--- src/rtl/flash_seq_pkg.sv ---
// rtl/flash_seq_pkg.sv - shared types and helpers for the flash read sequencer
package flash_seq_pkg;

  typedef enum logic [1:0] {
    IDLE  = 2'd0,
    FETCH = 2'd1,
    WAIT  = 2'd2
  } seq_state_e;

  typedef logic [22:0] flash_addr_t;
  typedef logic [1:0]  byte_idx_t;

  localparam byte_idx_t LAST_BYTE = 2'd3;

  function automatic logic [7:0] word_byte(input logic [31:0] word, input byte_idx_t lane);
    logic [7:0] b;
    case (lane)
      2'd0:    b = word[7:0];
      2'd1:    b = word[15:8];
      2'd2:    b = word[23:16];
      default: b = word[31:24];
    endcase
    return b;
  endfunction

endpackage

--- src/rtl/flash_addr_gen.sv ---
// rtl/flash_addr_gen.sv - wrapping up/down word address counter for the audio region
module flash_addr_gen
  import flash_seq_pkg::*;
#(
  parameter flash_addr_t START_ADDR = 23'h000000,
  parameter flash_addr_t END_ADDR   = 23'h07FFFF
) (
  input  logic        clk,
  input  logic        reset,
  input  logic        load,
  input  logic        step,
  input  logic        dir,
  output flash_addr_t addr
);

  flash_addr_t addr_q;

  // load takes the region end when running backwards so playback starts at the tail
  always_ff @(posedge clk or posedge reset) begin
    if (reset) begin
      addr_q <= START_ADDR;
    end else if (load) begin
      addr_q <= dir ? END_ADDR : START_ADDR;
    end else if (step) begin
      if (dir) begin
        addr_q <= (addr_q == START_ADDR) ? END_ADDR : addr_q - 23'd1;
      end else begin
        addr_q <= (addr_q == END_ADDR) ? START_ADDR : addr_q + 23'd1;
      end
    end
  end

  assign addr = addr_q;

endmodule

--- src/rtl/flash_read_sequencer.sv ---
// rtl/flash_read_sequencer.sv - streams audio bytes from flash words over Avalon-MM reads
module flash_read_sequencer
  import flash_seq_pkg::*;
#(
  parameter flash_addr_t START_ADDR = 23'h000000,
  parameter flash_addr_t END_ADDR   = 23'h07FFFF
) (
  input  logic        clk,
  input  logic        reset,
  input  logic        enable,
  input  logic        reverse,
  input  logic        restart,
  input  logic        sample_tick,
  input  logic        flash_mem_waitrequest,
  input  logic        flash_mem_readdatavalid,
  input  logic [31:0] flash_mem_readdata,
  output logic        flash_mem_read,
  output logic [22:0] flash_mem_address,
  output logic [7:0]  audio_out,
  output logic        audio_valid,
  output logic        underrun
);

  seq_state_e  state, state_next;
  flash_addr_t gen_addr;
  logic        drain;

  logic        cur_valid, nxt_valid;
  logic [31:0] cur_word, nxt_word;
  byte_idx_t   byte_pos;

  logic        cur_valid_d, nxt_valid_d;
  logic [31:0] cur_word_d, nxt_word_d;
  byte_idx_t   byte_pos_d;

  logic        accepted, tick_take, consume, word_done, take_data;
  byte_idx_t   lane;

  assign flash_mem_read = (state == FETCH);
  assign accepted       = flash_mem_read && !flash_mem_waitrequest;
  assign tick_take      = sample_tick && enable && !restart;
  assign consume        = tick_take && cur_valid;
  assign word_done      = consume && (byte_pos == LAST_BYTE);
  assign take_data      = flash_mem_readdatavalid && (state == WAIT) && !drain && !restart;
  // byte_pos counts bytes taken from the word; direction only picks the lane
  assign lane           = reverse ? (LAST_BYTE - byte_pos) : byte_pos;

  flash_addr_gen #(
    .START_ADDR (START_ADDR),
    .END_ADDR   (END_ADDR)
  ) u_addr_gen (
    .clk   (clk),
    .reset (reset),
    .load  (restart),
    .step  (accepted && !drain && !restart),
    .dir   (reverse),
    .addr  (gen_addr)
  );

  always_comb begin
    state_next = state;
    case (state)
      IDLE:    if (enable && !drain && !(cur_valid && nxt_valid)) state_next = FETCH;
      FETCH:   if (accepted) state_next = (drain || restart) ? IDLE : WAIT;
      WAIT:    if (flash_mem_readdatavalid) state_next = IDLE;
      default: state_next = IDLE;
    endcase
    // a started handshake must finish, so restart cannot pull the FSM out of FETCH
    if (restart && (state != FETCH)) state_next = IDLE;
  end

  always_ff @(posedge clk or posedge reset) begin
    if (reset) begin
      state             <= IDLE;
      drain             <= 1'b0;
      flash_mem_address <= START_ADDR;
    end else begin
      state <= state_next;
      if (restart) begin
        drain <= (state == FETCH) || (((state == WAIT) || drain) && !flash_mem_readdatavalid);
      end else if (drain && flash_mem_readdatavalid) begin
        drain <= 1'b0;
      end
      if (state != FETCH) flash_mem_address <= gen_addr;
    end
  end

  always_comb begin
    cur_valid_d = cur_valid;
    nxt_valid_d = nxt_valid;
    cur_word_d  = cur_word;
    nxt_word_d  = nxt_word;
    byte_pos_d  = byte_pos;
    if (consume) byte_pos_d = byte_pos + 2'd1;
    if (word_done) begin
      cur_valid_d = nxt_valid;
      cur_word_d  = nxt_word;
      nxt_valid_d = 1'b0;
      byte_pos_d  = '0;
    end
    // placement looks at cur after this cycle's consumption
    if (take_data) begin
      if (!cur_valid_d) begin
        cur_valid_d = 1'b1;
        cur_word_d  = flash_mem_readdata;
      end else begin
        nxt_valid_d = 1'b1;
        nxt_word_d  = flash_mem_readdata;
      end
    end
    if (restart) begin
      cur_valid_d = 1'b0;
      nxt_valid_d = 1'b0;
      byte_pos_d  = '0;
    end
  end

  always_ff @(posedge clk or posedge reset) begin
    if (reset) begin
      cur_valid <= 1'b0;
      nxt_valid <= 1'b0;
      cur_word  <= '0;
      nxt_word  <= '0;
      byte_pos  <= '0;
    end else begin
      cur_valid <= cur_valid_d;
      nxt_valid <= nxt_valid_d;
      cur_word  <= cur_word_d;
      nxt_word  <= nxt_word_d;
      byte_pos  <= byte_pos_d;
    end
  end

  always_ff @(posedge clk or posedge reset) begin
    if (reset) begin
      audio_out   <= 8'h00;
      audio_valid <= 1'b0;
      underrun    <= 1'b0;
    end else begin
      audio_valid <= consume;
      underrun    <= tick_take && !cur_valid;
      if (consume) audio_out <= word_byte(cur_word, lane);
    end
  end

endmodule

--- config.mk ---
export PLATFORM = ihp-sg13g2
export DESIGN_NAME = flash_read_sequencer
export DESIGN_NICKNAME = d
export VERILOG_FILES = /design/src/rtl/flash_seq_pkg.sv /design/src/rtl/flash_addr_gen.sv /design/src/rtl/flash_read_sequencer.sv
export SDC_FILE = /design/constraint.sdc
export NUM_CORES = 1
export LEC_CHECK = 0
export BUFFER_PORTS_ARGS = -buffer_cell sg13g2_buf_1
export CORE_MARGIN = 35
export CORE_UTILIZATION = 53
export CTS_CLUSTER_DIAMETER = 50
export DETAILED_ROUTE_END_ITERATION = 16
export GPL_ROUTABILITY_DRIVEN = 0
export GPL_TIMING_DRIVEN = 0
export PLACE_DENSITY = 0.78
export SYNTH_ARGS = -nofsm -noshare
export SYNTH_HDL_FRONTEND = slang
export SYNTH_SLANG_ARGS = --single-unit
--- constraint.sdc ---
create_clock -name clk -period 2.35 [get_ports clk]
set_clock_uncertainty 0.1 [all_clocks]
set_input_delay 0 -clock clk [delete_from_list [all_inputs] [get_ports clk]]
set_output_delay 0 -clock clk [all_outputs]
set_load 0.005 [all_outputs]
--- ihp-sg13g2_excerpts/config.mk ---
# Excerpt of ihp-sg13g2/config.mk
# The design's config.mk overrides what is set with ?=.
export DONT_USE_CELLS += \
sg13g2_lgcp_1 \
sg13g2_sighold \
sg13g2_slgcp_1 \
sg13g2_dfrbp_2
export IO_PLACER_V ?= Metal2
export IO_PLACER_H ?= Metal3
export MIN_ROUTING_LAYER    ?= Metal2
export MAX_ROUTING_LAYER    ?= Metal5
--- ihp-sg13g2_excerpts/tech.lef ---
# Excerpt of ihp-sg13g2/lef/sg13g2_tech.lef
LAYER Metal2
  TYPE ROUTING ;
  DIRECTION VERTICAL ;
  PITCH 0.48 ;
  WIDTH 0.20 ;
END Metal2
LAYER Metal3
  TYPE ROUTING ;
  DIRECTION HORIZONTAL ;
  PITCH 0.42 ;
  WIDTH 0.20 ;
END Metal3
LAYER Metal4
  TYPE ROUTING ;
  DIRECTION VERTICAL ;
  PITCH 0.48 ;
  WIDTH 0.20 ;
END Metal4
LAYER Metal5
  TYPE ROUTING ;
  DIRECTION HORIZONTAL ;
  PITCH 0.42 ;
  WIDTH 0.20 ;
END Metal5
# Excerpt of ihp-sg13g2/lef/sg13g2_stdcell.lef
SITE CoreSite
  CLASS CORE ;
  SIZE 0.48 BY 3.78 ;
END CoreSite
--- ihp-sg13g2_excerpts/setRC.tcl ---
# Excerpt of ihp-sg13g2/setRC.tcl
# kohm/um and pF/um, for estimates until the routed wires are extracted.
set_layer_rc -layer Metal2 -resistance 2.53519E-03 -capacitance 1.69121E-04
set_layer_rc -layer Metal3 -resistance 1.54329E-03 -capacitance 1.82832E-04
set_layer_rc -layer Metal4 -resistance 6.31424E-04 -capacitance 1.66454E-04
set_layer_rc -layer Metal5 -resistance 6.84051E-04 -capacitance 8.57431E-05
set_wire_rc -signal -resistance 2.07259E-03 -capacitance 1.73072E-04
set_wire_rc -clock -resistance 2.48603E-03 -capacitance 1.44812E-04
--- ihp-sg13g2_excerpts/cells.lib ---
/* Parts of the Liberty data used for synthesis and timing (excerpt, values as in the source). It
   holds, for a selection of cell families, the type with the most total area after synthesis (run
   1). Some cells of the worst setup path after synthesis (run 1) are included. Some of that path's
   arcs have their delay table, with only the index points near the path's slews and loads. Other
   cells, attributes and tables are omitted. */
/* ihp-sg13g2/lib/sg13g2_stdcell_typ_1p20V_25C.lib */
library (sg13g2_stdcell_typ_1p20V_25C) {
  delay_model : table_lookup;
  capacitive_load_unit (1,pf);
  leakage_power_unit : "1pW";
  time_unit : "1ns";
  voltage_unit : "1V";
  nom_temperature : 25;
  nom_voltage : 1.2;
  operating_conditions (sg13g2_stdcell_typ_1p20V_25C) {
    process : 1;
    temperature : 25;
    voltage : 1.2;
  }
  lu_table_template (TIMING_DELAY_7x7ds1) {
    variable_1 : input_net_transition;
    variable_2 : total_output_net_capacitance;
  }
  cell (sg13g2_a21oi_1) {
    area : 9.072;
    cell_leakage_power : 114.477;
    pin (Y) {
      direction : "output";
      function : "!((A1*A2)+B1)";
      max_capacitance : 0.3;
    }
    pin (A1) {
      direction : "input";
      capacitance : 0.00301392;
      rise_capacitance : 0.00298592;
      fall_capacitance : 0.00304192;
    }
    pin (A2) {
      direction : "input";
      capacitance : 0.00304949;
      rise_capacitance : 0.00309582;
      fall_capacitance : 0.00300316;
    }
    pin (B1) {
      direction : "input";
      capacitance : 0.00287829;
      rise_capacitance : 0.0029488;
      fall_capacitance : 0.00280779;
    }
  }
  cell (sg13g2_buf_16) {
    area : 45.36;
    pin (X) {
      direction : "output";
      function : "A";
      max_capacitance : 4.8;
      timing () {
        related_pin : "A";
        timing_sense : positive_unate;
        timing_type : combinational;
        cell_fall (TIMING_DELAY_7x7ds1) {
          index_1 ("0.0186, 0.0966");
          index_2 ("0.001, 0.3744, 0.624");
          values ( \
            "0.0631229, 0.12956, 0.165312", \
            "0.100157, 0.167888, 0.203552" \
          );
        }
      }
    }
    pin (A) {
      direction : "input";
      capacitance : 0.0170499;
      rise_capacitance : 0.0173358;
      fall_capacitance : 0.016764;
    }
  }
  cell (sg13g2_buf_4) {
    area : 14.5152;
    pin (X) {
      direction : "output";
      function : "A";
      max_capacitance : 1.2;
      timing () {
        related_pin : "A";
        timing_sense : positive_unate;
        timing_type : combinational;
        cell_fall (TIMING_DELAY_7x7ds1) {
          index_1 ("0.0186, 0.0966, 0.174");
          index_2 ("0.001, 0.0936, 0.156");
          values ( \
            "0.0624446, 0.126646, 0.162059", \
            "0.0998451, 0.165055, 0.200625", \
            "0.124525, 0.191821, 0.227359" \
          );
        }
      }
    }
    pin (A) {
      direction : "input";
      capacitance : 0.00370215;
      rise_capacitance : 0.0038592;
      fall_capacitance : 0.00354511;
    }
  }
  cell (sg13g2_dfrbpq_1) {
    area : 48.9888;
    cell_leakage_power : 510.516;
    pin (Q) {
      direction : "output";
      function : "IQ";
      max_capacitance : 0.3;
      timing () {
        related_pin : "CLK";
        timing_sense : non_unate;
        timing_type : rising_edge;
        cell_fall (TIMING_DELAY_7x7ds1) {
          index_1 ("0.0186, 0.0966, 0.174");
          index_2 ("0.001, 0.0234");
          values ( \
            "0.154285, 0.209118", \
            "0.191894, 0.246853", \
            "0.217177, 0.272107" \
          );
        }
      }
    }
    pin (CLK) {
      direction : "input";
      capacitance : 0.00276968;
      rise_capacitance : 0.00296935;
      fall_capacitance : 0.00253673;
    }
    pin (D) {
      direction : "input";
      capacitance : 0.00141962;
      rise_capacitance : 0.00140953;
      fall_capacitance : 0.00142972;
    }
    pin (RESET_B) {
      direction : "input";
      capacitance : 0.00508666;
      rise_capacitance : 0.00509659;
      fall_capacitance : 0.00507838;
    }
    ff (IQ,IQN) {
      clear : "RESET_B'";
      clocked_on : "CLK";
      next_state : "D";
    }
  }
  cell (sg13g2_mux2_1) {
    area : 18.144;
    cell_leakage_power : 246.339;
    pin (X) {
      direction : "output";
      function : "(!S*A0)+(S*A1)";
      max_capacitance : 0.3;
    }
    pin (A0) {
      direction : "input";
      capacitance : 0.00278055;
      rise_capacitance : 0.00282301;
      fall_capacitance : 0.00273808;
    }
    pin (A1) {
      direction : "input";
      capacitance : 0.00288461;
      rise_capacitance : 0.0029269;
      fall_capacitance : 0.00284232;
    }
    pin (S) {
      direction : "input";
      capacitance : 0.00505031;
      rise_capacitance : 0.00509659;
      fall_capacitance : 0.00500403;
    }
  }
  cell (sg13g2_nand4_1) {
    area : 10.8864;
    pin (Y) {
      direction : "output";
      function : "!(A*B*C*D)";
      max_capacitance : 0.3;
      timing () {
        related_pin : "A";
        timing_sense : negative_unate;
        timing_type : combinational;
        cell_fall (TIMING_DELAY_7x7ds1) {
          index_1 ("0.0186, 0.0966");
          index_2 ("0.001, 0.0234");
          values ( \
            "0.0571422, 0.23621", \
            "0.0832838, 0.269501" \
          );
        }
      }
    }
    pin (A) {
      direction : "input";
      capacitance : 0.00287103;
      rise_capacitance : 0.00290247;
      fall_capacitance : 0.00283958;
    }
    pin (B) {
      direction : "input";
      capacitance : 0.00301034;
      rise_capacitance : 0.00310698;
      fall_capacitance : 0.00291369;
    }
    pin (C) {
      direction : "input";
      capacitance : 0.00302907;
      rise_capacitance : 0.00313842;
      fall_capacitance : 0.00291972;
    }
    pin (D) {
      direction : "input";
      capacitance : 0.00299934;
      rise_capacitance : 0.00312127;
      fall_capacitance : 0.00287742;
    }
  }
  cell (sg13g2_o21ai_1) {
    area : 9.072;
    cell_leakage_power : 126.64;
    pin (Y) {
      direction : "output";
      function : "!((A1+A2)*B1)";
      max_capacitance : 0.3;
      timing () {
        related_pin : "A1";
        timing_sense : negative_unate;
        timing_type : combinational;
        cell_rise (TIMING_DELAY_7x7ds1) {
          index_1 ("0.0186, 0.0966, 0.174");
          index_2 ("0.001, 0.0234");
          values ( \
            "0.0668415, 0.223627", \
            "0.0953483, 0.256032", \
            "0.113884, 0.283765" \
          );
        }
      }
    }
    pin (A1) {
      direction : "input";
      capacitance : 0.00337155;
      rise_capacitance : 0.00346418;
      fall_capacitance : 0.00327892;
    }
    pin (A2) {
      direction : "input";
      capacitance : 0.0033406;
      rise_capacitance : 0.00352754;
      fall_capacitance : 0.00315366;
    }
    pin (B1) {
      direction : "input";
      capacitance : 0.00320963;
      rise_capacitance : 0.00329962;
      fall_capacitance : 0.00311964;
    }
  }
  cell (sg13g2_or3_1) {
    area : 12.7008;
    pin (X) {
      direction : "output";
      function : "(A+B+C)";
      max_capacitance : 0.3;
      timing () {
        related_pin : "B";
        timing_sense : positive_unate;
        timing_type : combinational;
        cell_fall (TIMING_DELAY_7x7ds1) {
          index_1 ("0.0186, 0.0966");
          index_2 ("0.001, 0.0234, 0.039");
          values ( \
            "0.128107, 0.203094, 0.240933", \
            "0.156272, 0.231527, 0.269774" \
          );
        }
      }
    }
    pin (A) {
      direction : "input";
      capacitance : 0.00259423;
      rise_capacitance : 0.00260481;
      fall_capacitance : 0.00258366;
    }
    pin (B) {
      direction : "input";
      capacitance : 0.00252763;
      rise_capacitance : 0.00256438;
      fall_capacitance : 0.00249088;
    }
    pin (C) {
      direction : "input";
      capacitance : 0.00240308;
      rise_capacitance : 0.00249939;
      fall_capacitance : 0.00230678;
    }
  }
  cell (sg13g2_or4_1) {
    area : 14.5152;
    pin (X) {
      direction : "output";
      function : "(A+B+C+D)";
      max_capacitance : 0.3;
      timing () {
        related_pin : "B";
        timing_sense : positive_unate;
        timing_type : combinational;
        cell_fall (TIMING_DELAY_7x7ds1) {
          index_1 ("0.0186, 0.0966");
          index_2 ("0.001, 0.0234");
          values ( \
            "0.181325, 0.268258", \
            "0.207851, 0.294941" \
          );
        }
      }
    }
    pin (A) {
      direction : "input";
      capacitance : 0.00258785;
      rise_capacitance : 0.00260102;
      fall_capacitance : 0.00257468;
    }
    pin (B) {
      direction : "input";
      capacitance : 0.00249715;
      rise_capacitance : 0.00253225;
      fall_capacitance : 0.00246206;
    }
    pin (C) {
      direction : "input";
      capacitance : 0.00246439;
      rise_capacitance : 0.00251537;
      fall_capacitance : 0.00241342;
    }
    pin (D) {
      direction : "input";
      capacitance : 0.00238229;
      rise_capacitance : 0.00248657;
      fall_capacitance : 0.00227801;
    }
  }
}
# Word level (Yosys, flattened, before mapping)
# Index checks and enable logic that the tools add are counted.
classes:
  n_reduce_logical: 34
  eq_ne: 10
  n_bitwise: 0
  n_lt_le_gt_ge: 0
  multipliers: 0
  n_div: 0
  muxes: 29
  shifts: 0
  addsub: 4
ops:
  columns: ["cell", "n"]
  rows:
  - ["$mux 23", 5]
  - ["$mux 32", 3]
  - ["$pmux 8 s3", 1]
  - ["$add 23x1->23 const B", 1]
  - ["$eq 23x19->1 const B", 1]
  - ["$logic_not 23->1", 1]
  - ["$sub 23x1->23 const B", 1]
  - ["$mux 19", 1]
  - ["$mux 2", 9]
  - ["$logic_and 1x1->1", 17]
  - ["$mux 1", 9]
  - ["$eq 2x2->1 const B", 3]
  - ["$logic_not 1->1", 6]
  - ["$pmux 2 s3", 1]
  - ["$eq 2x1->1 const B", 2]
  - ["$logic_not 2->1", 2]
  - ["$reduce_bool 2->1", 2]
  - ["$logic_or 1x1->1", 3]
  - ["$ne 3x1->1 const B", 1]
  - ["$ne 3x2->1 const B", 1]
  - ["$ne 3x3->1 const B", 1]
  - ["$reduce_and 3->1", 1]
  - ["$reduce_bool 3->1", 1]
  - ["$add 2x1->2 const B", 1]
  - ["3 further kinds", 3]
word_totals:
  n_memories: 0
  mem_bits_ro: 0
  mem_bits_rw: 0
  word_cells: 89
  out_inout_bits: 34
  reg_bits: 127
  latch_bits: 0

# Longest topological paths before layout
# Gate-level depths: netlist (run 1).
depth:
  depth_word: 8
  mapped_depth: 9
  depth_no_buf: 6

# Hierarchy
# Synthesis (run 1) repeated with hierarchy kept, for this count alone.
unflattened:
  hier_cells: 661
  area_unflattened_um2: 12838.3
modules_own_cells:
  columns: ["module", "cells_each", "n_inst", "area_per_inst_um2"]
  rows:
  - ["flash_read_sequencer", 378, 1, 9004.9]
  - ["flash_addr_gen", 283, 1, 3833.4]

# Worst setup path before layout (run 1)
# No wires, ideal clock.
synth_timing:
  kind: "register -> register"
  start: "reg u_addr_gen.addr_q[0] (netlist: u_addr_gen.addr[0])"
  end: "reg u_addr_gen.addr_q[19] (netlist: u_addr_gen.addr[19])"
  path_stages_with_launch: 8
  t_arrival_ps: 1117
  setup_ps: 133
  slack_ps: 1000
  required_time_ps: 2117
  cell_sequence: "dfrbpq_1 buf_16 or4_1 buf_4 or3_1 or4_1 o21ai_1 nand4_1"
synth_via:
  elab_chain_len: 5
  word_cells_on_any_way: 9
synth_rtl:
  columns: ["element", "line", "source"]
  rows:
  - ["from (decl)", "flash_addr_gen.sv:16", "flash_addr_t addr_q;"]
  - ["from (signal assigned)", "flash_addr_gen.sv:23", "addr_q <= dir ? END_ADDR : START_ADDR;"]
  - ["from (signal assigned)", "flash_addr_gen.sv:26", "addr_q <= (addr_q == START_ADDR) ? END_ADDR : addr_q - 23'd1;"]
  - ["from (signal assigned)", "flash_addr_gen.sv:28", "addr_q <= (addr_q == END_ADDR) ? START_ADDR : addr_q + 23'd1;"]
  - ["$add 23x1->23, or another cell as far along", "flash_addr_gen.sv:28", null]
  - ["$mux 23, on equally long branches", "flash_addr_gen.sv:28, flash_addr_gen.sv:26", null]
  - ["$mux 23 *", "flash_addr_gen.sv:25", "if (dir) begin"]
  - ["$mux 23 *", "flash_addr_gen.sv:24", "end else if (step) begin"]
  - ["$mux 23 *", "flash_addr_gen.sv:22", "end else if (load) begin"]
# Every way passes the cells marked *; elsewhere a longest branch is shown, timed or not. The select of a mux whose other input is x is not followed.
# A chain may end at the register's enable or synchronous reset.

# Worst setup path after layout (run 1)
layout_timing:
  start: "reg u_addr_gen.addr_q[0] (netlist: u_addr_gen.addr[0])"
  end: "reg u_addr_gen.addr_q[18] (netlist: u_addr_gen.addr[18])"
# Same word-level chain as after synthesis.

# Use of the excerpt's cells after synthesis (run 1)
synth_cells_by_type:
  columns: ["cell_type", "n", "area_um2"]
  rows:
  - ["dfrbpq_1", 127, 6221.6]
  - ["mux2_1", 115, 2086.6]
  - ["a21oi_1", 41, 372.0]
  - ["o21ai_1", 40, 362.9]
  - ["nand4_1", 17, 185.1]
  - ["buf_4", 10, 145.2]
  - ["or4_1", 6, 87.1]
  - ["or3_1", 4, 50.8]
  - ["buf_16", 1, 45.4]
  - ["other types (26)", 292, 2875.3]
  - ["total", 653, 12431.7]

# Worst setup path after synthesis (run 1), arc by arc
# No wires, ideal clock.
synth_path_start:
  kind: "register -> register"
  launch_clk_at_ns: 0.0000
synth_path_arcs:
  columns: ["cell_type", "arc", "edge_in_out", "in_slew_ns", "load_cap_pF", "arc_delay_ns"]
  rows:
  - ["dfrbpq_1", "CLK to Q", "rise to fall", 0.0000, 0.0168, 0.1839]
  - ["buf_16", "A to X", "fall to fall", 0.0597, 0.0355, 0.0888]
  - ["or4_1", "B to X", "fall to fall", 0.0240, 0.0036, 0.1930]
  - ["buf_4", "A to X", "fall to fall", 0.0438, 0.0289, 0.0940]
  - ["or3_1", "B to X", "fall to fall", 0.0374, 0.0113, 0.1695]
  - ["or4_1", "C to X", "fall to fall", 0.0592, 0.0097, 0.2134]
  - ["o21ai_1", "A1 to Y", "fall to rise", 0.0635, 0.0029, 0.0968]
  - ["nand4_1", "A to Y", "rise to fall", 0.0692, 0.0014, 0.0776]
synth_capture:
  t_arrival_ns: 1.1171
  required_time_ns: 2.1168
  slack_ns: 0.9997

==> results, run 1 <==
- The flow ran to the end, but the final reports show violations.
- The final reports fail on fanout limit.
- The CTS tree is built.
- Entering global routing, the biggest net connects 17 pins.
- Final hold analysis gives a worst-case slack of 0.0143 ns.
- The top-level I/O count is 74.
- In this run the remaining antenna-violating nets after routing total 0.
- At the end of the flow, the number of nets in the layout was 927.
- The most numerous cell in the Yosys netlist is sg13g2_dfrbpq_1.
- The largest voltage drop on the vdd net is 8.48 mV.
- The floorplan step defined a die boundary enclosing 0.0498 mm2.
- The number of antenna violations at the first check in global routing is 0.
- The dominant synthesized flop cell is sg13g2_dfrbpq_1.
- Setup repair after global routing left no endpoint under its margin.
- The H-tree was split into 5 levels.
- Detailed placement finished with a half-perimeter wire length of 21300 um.
- Global routing used 7.79% of the available tracks across all layers.
- The total nets after synthesis is 693.
- The critical-path cell with the highest stage delay is sg13g2_nor4_2.
- The critical path's largest stage delay is 0.30 ns.
- By count the netlist is led by 127 x sg13g2_dfrbpq_1, 115 x sg13g2_mux2_1, 47 x sg13g2_nand2_1.
- The family with the most delay on the worst path is simple AND/OR/NAND/NOR gates.
- The max-fanout violation count is 1.
- The final global-route overflow total is 0.
- Synthesis produced 653 cells.
- From left edge to right edge, the die measures 223 um.
- The number of failing setup endpoints in the final timing report is 0.
- The share of Yosys cell area claimed by the top area cell type is 50.0%.
- The worst path needs 1.92 ns of the cycle, external delays included.
- The number of violations of the max-capacitance limit is 0.
- The analysis attributes to cell leakage a power of 564 nW.
- The biggest area contributor in the post-synthesis netlist is sg13g2_dfrbpq_1.
- The critical path runs through a total of 9 cells.
- Data arrives at the worst endpoint at 2.06 ns.
- The fraction of final layout cells with drive strength greater than 1 is 10.5%.
- The fmax is 0.520 GHz.
- The startpoint of the lowest-slack register-to-register path is u_addr_gen.addr[0].
- The global-route wire length before repair is 44200 um.
- The number of pins with negative max-slew slack in the final report is 0.
- The sort of element at the end of the critical path is a flop.
- The tightest min-delay check is of the input pin to flop type.
- The number of buffers inserted during clock tree synthesis is 49.
- In this design, the critical path's most frequently occurring cell is sg13g2_buf_1.
- The area of combinational cells with multiple inputs is 0.00536 mm2.
- The count of standard-cell rows is 39.
- In the final layout, flip-flops and latches occupy 0.00622 mm2.
- The effective utilization at floorplan is 55.2%.
- The required time of the critical path is 2.49 ns.
- For this run, the number of Yosys warnings is 1.
- Clock-pin slew was measured on the worst setup and hold paths at 0.02 ns.
- The design received a total of 0 well taps at floorplan.
- Sorting the synthesized cells by area gives the leading types as sg13g2_dfrbpq_1 50%, sg13g2_mux2_1 17%, sg13g2_a21oi_1 3.0%.
- Summed over all failing endpoints, the final setup total negative slack is 0 ns.
- The number of iterations in the first detailed-routing pass is 5.
- For the pin with the worst max-slew slack, the measured transition is 0.369 ns.
- For this block, the initial DRC count from the detailed router was 405.
- In the routed design, unresolved DRC markers number 0.
- The height of the chip is 223 um.
- The insertion delay to the later sink of the worst-skew pair is 0.37 ns.
- The area inside the core boundary is 0.0225 mm2.
- The tree built by TritonCTS fans out to 127 sinks.
- In this run the cell area of the synthesized design comes to 0.0124 mm2.
- The area growth from synthesis to layout is 25.8%.
- Following the worst setup path forward leads to its endpoint at u_addr_gen.addr[18].
- The detailed router placed 6218 vias in this run.
- The number of global-route vias before repair is 6190.
- By startpoint and endpoint, the worst setup path is classified as flop to flop.
- The worst setup path startpoint is u_addr_gen.addr[0].
- The power density over the cells is 464 mW/mm2.
- Averaged over all synthesized cells, the footprint is 19.0 um2.
- The hold violation count in the final report is 0.
- The final instance area is 0.0156 mm2.
- The critical path goes through buf_16 > buf_1 > nand3_1 > nor4_2 > buf_2 > buf_1 > and4_1 > a221oi_1 > nor2_1.
- The relative max-transition margin is 85.3%.
- Counting flops and latches in the post-synthesis netlist gives 127.
- The average vias per placed instance is 7.02.
- The number of diodes added for antenna fixing is 0.
- Clock tree synthesis selected as its root buffer the cell sg13g2_buf_8.
- The endpoint identified for the worst register-to-register timing path is u_addr_gen.addr[18].
- Together, buffers and inverters on the worst path number 4.
- In the finished design, the share of the clock period the worst path needs comes to 81.9%.
- The worst register-to-register path has a depth of 9.
- The worst setup path is launched from a flop.
- The area after detailed placement is 0.0135 mm2.
- The final routed wire length divided by cell count is 32.6 um.
- The share of the core filled with cells is 69.5%.
- The number of gates given a new drive strength after cts is 0.
- In this run, distinct cell masters in the synthesized netlist total 35.
- The number of input and output port buffers inserted is 72.
- The critical-path maximum fanout is 8.
- The sequential cell area fraction in the yosys report is 50.0%.
- No sink is reached through more buffers than the 3 on the longest clock path.
- The number of fill cells is 973.
- The setup slack on the worst flop-to-flop path is 0.43 ns.
- The total routed wirelength is 28900 um.
## sequential cells by signal (all words and copies together), names as in the netlist
register	count
state	2
cur_word	32
underrun	1
audio_valid	1
audio_out	8
flash_mem_address	23
nxt_valid	1
drain	1
nxt_word	32
byte_pos	2
cur_valid	1
u_addr_gen.addr	23
## kinds of logic (layout without fill, tap and decap cells)
family	after synthesis	count (layout)	synth area share (%)
simple gates	203	203	15.3
flops	127	127	50.0
compound gates	119	119	9.88
mux	116	116	17.1
buf+inv	81	314	6.86
xor+xnor	7	7	0.817
## worst min-delay path: cells and delay by family
family,cells,cell delay [ns]
simple gates,1,0.05
mux,1,0.11
compound gates,3,0.18
buf+inv,1,0.09
## worst min-delay path by stage
stage | slack [ns] | cells past startpoint | startpoint | endpoint
global placement | 0.10 | 2 | flash_mem_readdata[16] | cur_word[16]
finish | 0.01 | 6 | reverse | audio_out[7]
global route | 0.02 | 6 | reverse | audio_out[7]
CTS | 0.0005 | 6 | reverse | audio_out[7]
floorplan | 0.006 | 2 | flash_mem_waitrequest | state[0]
detailed placement | 0.11 | 2 | flash_mem_readdata[21] | nxt_word[21]
## through the flow
stage | setup slack (ns) | cells | total power [W]
finish | 0.426 | 886 | 0.00725
global route | 0.257 | 886 | 0.00748
CTS | 0.424 | 886 | 0.00726
detailed placement | 0.450 | 796 | 0.00440
global placement | 0.475 | 725 | 0.00433
floorplan | 0.930 | 653 | 0.00409
## report_power, final
part	total, W	switching [W]	internal [W]
Sequential	0.00355	0.000150	0.00340
Clock	0.00281	0.000791	0.00201
Combinational	0.000896	0.000426	0.000470
## cells in the final DEF (no fill, tap or decap), types with 19 or more instances in the layout
cell,count
sg13g2_a21oi_1,41
sg13g2_a221oi_1,19
sg13g2_buf_1,172
sg13g2_buf_8,43
sg13g2_dfrbpq_1,127
sg13g2_dlygate4sd3_1,40
sg13g2_mux2_1,115
sg13g2_nand2_1,47
sg13g2_nor2_1,39
sg13g2_o21ai_1,40
## per-layer routing
layer   global-route usage [%]  wire length, um  vias to the layer above  part of all wire [%]
Metal2                    20.6            15100                     2940                    52
Metal1                       -                -                     2941                     -
Metal4                   0.361             1990                       13                   6.9
Metal3                    11.2            11800                      324                    41
Metal5                       0              125                        -                  0.43
## final cells by class
type / count / share of cell area (%)
Clock inverter: 1 / 0.0348
Buffer: 63 / 4.83
Timing Repair Buffer: 183 / 10.8
Multi-Input combinational cell: 445 / 34.3
Sequential cell: 127 / 39.8
Clock buffer: 49 / 9.62
Inverter: 18 / 0.638
## timing repair
action | in CTS | in global routing
setup buffers | 0 | 0
endpoints found under the hold margin | 73 | 0
hold buffers | 40 | 0
Power figures use the tool's default switching activity.
==> run 2: changes to the inputs <==
Clock period 2.35 ns to 1.7 ns, I/O delays scaled along.
==> results, run 2 (synthesis gave the netlist of run 1 again) <==
- The critical-path maximum fanout is 8 (unchanged).
- Registers with the highest flip-flop counts: cur_word: 32 flops, nxt_word: 32 flops (unchanged).
- The area used by sequential logic in the layout is 0.00622 mm2 (unchanged).
- The global-route total usage across every layer was 7.80% (was 7.79%).
- The nature of the critical path startpoint is a flop (unchanged).
- The global-route wire length before repair was 44400 um (was 44200 um).
- The pin count of the biggest net entering global routing came to 17 (unchanged).
- The sort of element at the end of the critical path is a flop (unchanged).
- The number of diodes added for antenna fixing is 0 (unchanged).
- The share of the core filled with cells was 70.2% (was 69.5%).
- Violations in the final reports: fanout limit (unchanged).
- The final global-route overflow total is 0 (unchanged).
- The total routed wirelength is 29200 um (was 28900 um).
- The growth of design area from synthesis to finish is 27.1% (was 25.8%).
- The die area is 0.0498 mm2 (unchanged).
- The hold violation count in the final report came to 0 (unchanged).
- The number of buffers inserted during clock tree synthesis was 49 (unchanged).
- The critical-path cell with the highest stage delay is sg13g2_nor4_2 (unchanged).
- The max-fanout violation count is 1 (unchanged).
- The height of the chip came to 223 um (unchanged).
- The class of the worst hold path is input pin to flop (unchanged).
- The count of standard-cell rows is 39 (unchanged).
- The number of buffer and inverter stages on the critical path is 4 (unchanged).
- The via total after detailed routing is 6269 (was 6218).
- The H-tree level count came to 5 (unchanged).
- The area of combinational cells with multiple inputs was 0.00536 mm2 (unchanged).
- The number of antenna violations at the first check in global routing came to 0 (unchanged).
- The relative max-transition margin is 85.4% (was 85.3%).
- The clock transition time at the flip-flop clock pins of the worst setup and hold paths is 0.03 ns (was 0.02 ns).
- The overall die width is 223 um (unchanged).
- The number of violations of the max-capacitance limit is 0 (unchanged).
- The top-level I/O count is 74 (unchanged).
- The arrival time at the worst endpoint came to 1.78 ns (was 2.06 ns).
- The fraction of final layout cells with drive strength greater than 1 was 13.1% (was 10.5%).
- The total number of clock tree sinks is 127 (unchanged).
- The CTS tree was built (unchanged).
- The effective utilization at floorplan came to 55.2% (unchanged).
- The number of global-route vias before repair is 6218 (was 6190).
- The classification of the worst setup path was flop to flop (unchanged).
- The number of pins with negative max-slew slack in the final report is 0 (unchanged).
- The average vias per placed instance is 7.00 (was 7.02).
- Commonest non-fill, non-tap cells in the layout: 158 x sg13g2_buf_1, 127 x sg13g2_dfrbpq_1, 115 x sg13g2_mux2_1 (was 172 x sg13g2_buf_1, 127 x sg13g2_dfrbpq_1, 115 x sg13g2_mux2_1).
- The measured slew at the worst slew-check pin came to 0.367 ns (was 0.369 ns).
- The total power after layout is 0.0100 W (was 0.00725 W).
- The fmax is 0.607 GHz (was 0.520 GHz).
- The critical path's largest stage delay is 0.21 ns (was 0.30 ns).
- The final critical path time including I/O delays and setup was 1.65 ns (was 1.92 ns).
- Outcome: finished with violations (unchanged).
- The fraction of the cycle the final worst path needs is 96.9% (was 81.9%).
- The count of routing violations after the opening detailed-route iteration was 386 (was 405).
- The family with the most delay on the worst path is simple AND/OR/NAND/NOR gates (unchanged).
- The area inside the core boundary was 0.0225 mm2 (unchanged).
- The power density over the cells was 635 mW/mm2 (was 464 mW/mm2).
- The clock tree buffer depth is 3 (unchanged).
- The largest voltage drop on the vdd net is 11.7 mV (was 8.48 mV).
- The insertion delay to the later sink of the worst-skew pair is 0.37 ns (about the same).
- The final routed wire length divided by cell count is 32.6 um (about the same).
- The final layout net count was 936 (was 927).
- The remaining routing DRC violations came to 0 (unchanged).
- Cells along the critical path: buf_8 > buf_4 > nand4_1 > buf_2 > nor4_2 > buf_1 > and4_1 > mux2_1 > o21ai_1 (was buf_16 > buf_1 > nand3_1 > nor4_2 > buf_2 > buf_1 > and4_1 > a221oi_1 > nor2_1).
- The leakage power summed over all cells is 559 nW (was 564 nW).
- The number of iterations in the first detailed-routing pass is 5 (unchanged).
- The estimated wirelength of the detail-placed design came to 21300 um (unchanged).
- The number of input and output port buffers inserted came to 72 (unchanged).
- The depth of the worst register-to-register path came to 9 (unchanged).
- The most common cell after layout, fill and taps aside is sg13g2_buf_1 (unchanged).
- The number of fill cells is 959 (was 973).
- The critical path depth was 9 (unchanged).
- The required time of the critical path is 1.83 ns (was 2.49 ns).
- The number of failing setup endpoints in the final timing report is 0 (unchanged).
- The number of well taps is 0 (unchanged).
- The number of instances on the worst hold path is 6 (unchanged).
- The antenna violation net count after detailed routing was 0 (unchanged).
- The master cell of the clock root buffer is sg13g2_buf_8 (unchanged).
[run 2: cell types whose count changed in the layout (fill, tap and decap cells not counted)]
cell                  previous run  this run
sg13g2_dlygate4sd3_1            40        39
sg13g2_buf_1                   172       158
sg13g2_buf_4                    10        23
sg13g2_buf_2                    13        24
[run 2: layer usage]
layer	vias up	routed length [um]	share of wire [%]	GRT usage, %
Metal3	369	11900	41	11.2
Metal1	2951	-	-	-
Metal5	-	65	0.22	0
Metal2	2933	14900	51	20.7
Metal4	16	2220	7.6	0.308
[run 2: worst paths after layout]
| kind | startpoint | end | slack, ns |
|---|---|---|---|
| worst max-delay path | u_addr_gen.addr[11] | u_addr_gen.addr[22] | 0.05 |
| min in group asynchronous | reset | u_addr_gen.addr[15] | 0.11 |
| worst max register to register | u_addr_gen.addr[11] | u_addr_gen.addr[22] | 0.05 |
| worst min register to register | flash_mem_address[4] | flash_mem_address[4] | 0.18 |
| max in group asynchronous | reset | flash_mem_address[5] | 0.77 |
| worst min-delay path | reverse | audio_out[7] | 0.03 |
[run 2: timing repair]
action / 4_1_cts / 5_1_grt
setup endpoints to repair: 60 / 64
cloned: 0 / 0
setup buffers: 8 / 3
pin swaps: 3 / 10
hold buffers: 39 / 0
gates resized for setup: 16 / 20
endpoints found under the hold margin: 73 / 0
[run 2: power by group]
part / switching, W / internal, W / total (W)
clock: 0.00109 / 0.00278 / 0.00388
combinational: 0.000595 / 0.000666 / 0.00126
sequential: 0.000208 / 0.00469 / 0.00490
[run 2: metrics by stage]
step	std cells	setup TNS [ns]	hold slack, ns	worst slack (ns)	area, um2
floorplan	653	0	0.00580	0.280	12400
global placement	725	-19.07	0.102	-0.175	13000
detailed placement	796	-6.24	0.105	-0.200	13500
CTS	893	0	0.000501	0.00259	15700
global route	895	-0.0174	0.0236	-0.0110	15800
finish	895	0	0.0257	0.0533	15800
[run 2: worst reg2reg max path, stage delays in order, from the launching register on]
cell	delay, ns
sg13g2_dfrbpq_1	0.19
sg13g2_buf_8	0.07
sg13g2_buf_4	0.10
sg13g2_nand4_1	0.12
sg13g2_buf_2	0.11
sg13g2_nor4_2	0.21
sg13g2_buf_1	0.15
sg13g2_and4_1	0.19
sg13g2_mux2_1	0.18
sg13g2_o21ai_1	0.08
[run 2: area by class of cell]
cell class | count | share of cell area, %
Clock buffer | 49 | 9.52
Inverter | 18 | 0.631
Timing Repair Buffer | 192 | 11.8
Clock inverter | 1 | 0.0344
Buffer | 63 | 4.78
Sequential cell | 127 | 39.4
Multi-Input combinational cell | 445 | 33.9
==> run 3: changes to the inputs <==
Settings changed: SETUP_SLACK_MARGIN set to 0.4.
==> results, run 3 (synthesis gave the netlist of run 1 again) <==
- The number of global-route vias before repair was 6715 (was 6218).
- The count of routing violations after the opening detailed-route iteration was 719 (was 386).
- The height of the chip came to 223 um (unchanged).
- The wire length on Metal3 is 13900 um (was 11900 um).
- The number of pins with negative max-slew slack in the final report is 0 (unchanged).
- The classification of the worst setup path was flop to flop (unchanged).
- The via total after detailed routing is 7281 (was 6269).
- The overall die width is 223 um (unchanged).
- The total routed wirelength was 38700 um (was 29200 um).
- The fraction of final layout cells with drive strength greater than 1 is 22.8% (was 13.1%).
- The count of standard-cell rows is 39 (unchanged).
- The number of buffers inserted during clock tree synthesis came to 49 (unchanged).
- The total number of clock tree sinks is 127 (unchanged).
- The final critical path time including I/O delays and setup was 1.67 ns (was 1.65 ns).
- The estimated wirelength of the detail-placed design is 21800 um (was 21300 um).
- The final layout net count is 1019 (was 936).
- The insertion delay to the later sink of the worst-skew pair is 0.37 ns (about the same).
- The H-tree level count was 5 (unchanged).
- The number of violations of the max-capacitance limit is 0 (unchanged).
- Outcome: finished with violations (unchanged).
- The internal power contribution is 0.00837 W (was 0.00814 W).
- The part of the power in combinational logic is 15.4% (was 12.6%).
- The most common cell after layout, fill and taps aside is sg13g2_buf_1 (unchanged).
- The terminus of the critical flop-to-flop path is u_addr_gen.addr[14] (was u_addr_gen.addr[22]).
- The post-route Metal2 wirelength was 19400 um (was 14900 um).
- The clock tree buffer depth is 3 (unchanged).
- The worst hold path endpoint is audio_out[7] (unchanged).
- The critical-path maximum fanout is 2 (was 8).
- The CTS tree is built (unchanged).
- The antenna violation net count after detailed routing came to 0 (unchanged).
- The number of diodes added for antenna fixing is 0 (unchanged).
- The relative max-transition margin came to 83.1% (was 85.4%).
- The measured slew at the worst slew-check pin is 0.423 ns (was 0.367 ns).
- The number of iterations in the first detailed-routing pass was 6 (was 5).
- The class of the worst hold path is input pin to flop (unchanged).
- The growth of design area from synthesis to finish came to 47.6% (was 27.1%).
- The number of instances on the worst hold path is 6 (unchanged).
- The arrival time at the worst endpoint is 1.80 ns (was 1.78 ns).
- The max-fanout violation count is 1 (unchanged).
- The number of well taps is 0 (unchanged).
- The startpoint of the lowest-slack register-to-register path is u_addr_gen.addr[12] (was u_addr_gen.addr[11]).
- The sequential fraction of design power is 46.7% (was 48.8%).
- The fraction of power spent switching nets is 20.9% (was 18.9%).
- The leakage power summed over all cells is 492 nW (was 559 nW).
- The worst setup margin is 0.0265 ns (was 0.0533 ns).
- The die area is 0.0498 mm2 (unchanged).
- The fmax is 0.598 GHz (was 0.607 GHz).
- The remaining routing DRC violations is 0 (unchanged).
- The origin of the worst min-delay path is reverse (unchanged).
- The sort of element at the end of the critical path is a flop (unchanged).
- The number of fill cells is 671 (was 959).
- The power dissipated by switching net loads came to 0.00221 W (was 0.00190 W).
- Violations in the final reports: hold timing, fanout limit (was fanout limit).
- The nature of the critical path startpoint is a flop (unchanged).
- Commonest non-fill, non-tap cells in the layout: 169 x sg13g2_buf_1, 120 x sg13g2_dfrbpq_1, 114 x sg13g2_mux2_1 (was 158 x sg13g2_buf_1, 127 x sg13g2_dfrbpq_1, 115 x sg13g2_mux2_1).
- The area inside the core boundary is 0.0225 mm2 (unchanged).
- The sum of Metal4 wire segment lengths after detailed routing was 5250 um (was 2220 um).
- The setup slack on the worst flop-to-flop path is 0.03 ns (was 0.05 ns).
- The required time of the critical path is 1.83 ns (about the same).
- Registers with the highest flip-flop counts: cur_word: 32 flops, nxt_word: 32 flops (unchanged).
- The fraction of the cycle the final worst path needs is 98.4% (was 96.9%).
- The clock transition time at the flip-flop clock pins of the worst setup and hold paths is 0.03 ns (about the same).
- The hold violation count in the final report is 1 (was 0).
- The pin count of the biggest net entering global routing is 17 (unchanged).
- The share of the core filled with cells came to 81.5% (was 70.2%).
- The worst slack at placement was -0.163 ns (was -0.200 ns).
- The largest voltage drop on the vdd net is 10.6 mV (was 11.7 mV).
- The final routed wire length divided by cell count is 39.5 um (was 32.6 um).
- The depth of the worst register-to-register path is 15 (was 9).
- The global-route total usage across every layer was 9.30% (was 7.80%).
- The final global-route overflow total was 0 (unchanged).
- The top-level I/O count came to 74 (unchanged).
- The global-route wire length before repair is 51900 um (was 44400 um).
- The number of input and output port buffers inserted was 72 (unchanged).
- The power density over the cells is 576 mW/mm2 (was 635 mW/mm2).
- The effective utilization at floorplan is 55.2% (unchanged).
- The clock share of power was 37.9% (was 38.6%).
- The number of antenna violations at the first check in global routing is 0 (unchanged).
- The average vias per placed instance is 7.44 (was 7.00).
- Setup repair after global routing could not meet its margin everywhere.
- The master cell of the clock root buffer is sg13g2_buf_8 (unchanged).
- The minimum hold slack came to -0.00441 ns (was 0.0257 ns).
- The number of failing setup endpoints in the final timing report is 0 (unchanged).
-- run 3: changes by cell type in the layout (fill, tap and decap cells not counted), sizes merged --
cell | previous run | this run
dlygate4sd3 | 39 | 41
buf | 265 | 347
-- run 3: power groups by stage --
stage | Sequential, W | Combinational [W] | Clock (W)
detailed placement | 0.00492 | 0.00118 | 0
floorplan | 0.00486 | 0.000794 | 0
global placement | 0.00490 | 0.00107 | 0
CTS | 0.00490 | 0.00141 | 0.00394
finish | 0.00494 | 0.00163 | 0.00401
global route | 0.00496 | 0.00174 | 0.00416
-- run 3: what timing repair did --
item	4_1_cts	5_1_grt
hold buffers	41	0
pin swaps	42	46
gates resized for setup	160	91
endpoints found under the hold margin	73	0
setup buffers	56	34
endpoints found under the setup margin	112	113
-- run 3: worst max-delay path, stage by stage, from the launching register on --
cell and delay [ns]:
sg13g2_dfrbpq_1 0.19, sg13g2_buf_8 0.08, sg13g2_buf_16 0.06, sg13g2_nand4_1 0.17, sg13g2_buf_1 0.11, sg13g2_buf_1 0.06
sg13g2_buf_1 0.06, sg13g2_buf_2 0.07, sg13g2_buf_2 0.07, sg13g2_buf_2 0.07, sg13g2_buf_1 0.07, sg13g2_nor2_2 0.08
sg13g2_buf_2 0.10, sg13g2_nand3_1 0.09, sg13g2_a21oi_1 0.11, sg13g2_a221oi_1 0.05
-- run 3: per-stage QoR --
stage | cell area (um2) | hold WS, ns | std cells | total power (W) | TNS [ns]
4_1_cts | 17300 | 0.0144 | 945 | 0.0102 | 0
2_1_floorplan | 12500 | 0.00580 | 653 | 0.00565 | 0
6_report | 18300 | -0.00441 | 979 | 0.0106 | 0
3_5_place_dp | 13500 | 0.104 | 797 | 0.00610 | -6.07
3_3_place_gp | 13000 | 0.102 | 725 | 0.00598 | 0
5_1_grt | 18300 | -0.0344 | 979 | 0.0109 | -0.159
-- run 3: layer usage --
metal	share of wire, %	global-route usage, %	up-vias
Metal5	0.27	0	-
Metal4	14	1.42	20
Metal3	36	12.4	668
Metal2	50	24.8	3470
Metal1	-	-	3123
-- run 3: worst max-delay path by stage --
stage,start,endpoint,slack (ns),cells past startpoint
2_1_floorplan,u_addr_gen.addr[3],u_addr_gen.addr[19],0.40,7
3_3_place_gp,u_addr_gen.addr[4],u_addr_gen.addr[19],0.23,7
3_5_place_dp,byte_pos[1],cur_word[27],-0.16,10
4_1_cts,u_addr_gen.addr[12],u_addr_gen.addr[14],0.15,14
5_1_grt,u_addr_gen.addr[12],u_addr_gen.addr[14],-0.08,15
6_report,u_addr_gen.addr[12],u_addr_gen.addr[14],0.03,15
-- run 3: final cells by class --
type                            count  area [um2]  share of cell area (%)
Multi-Input combinational cell    445        5510                    30.1
Timing Repair Buffer              275        3870                    21.1
Clock inverter                      1        5.44                  0.0297
Buffer                             63        1110                    6.06
Sequential cell                   127        6230                    34.0
Inverter                           18         105                   0.574
Clock buffer                       50        1510                    8.24
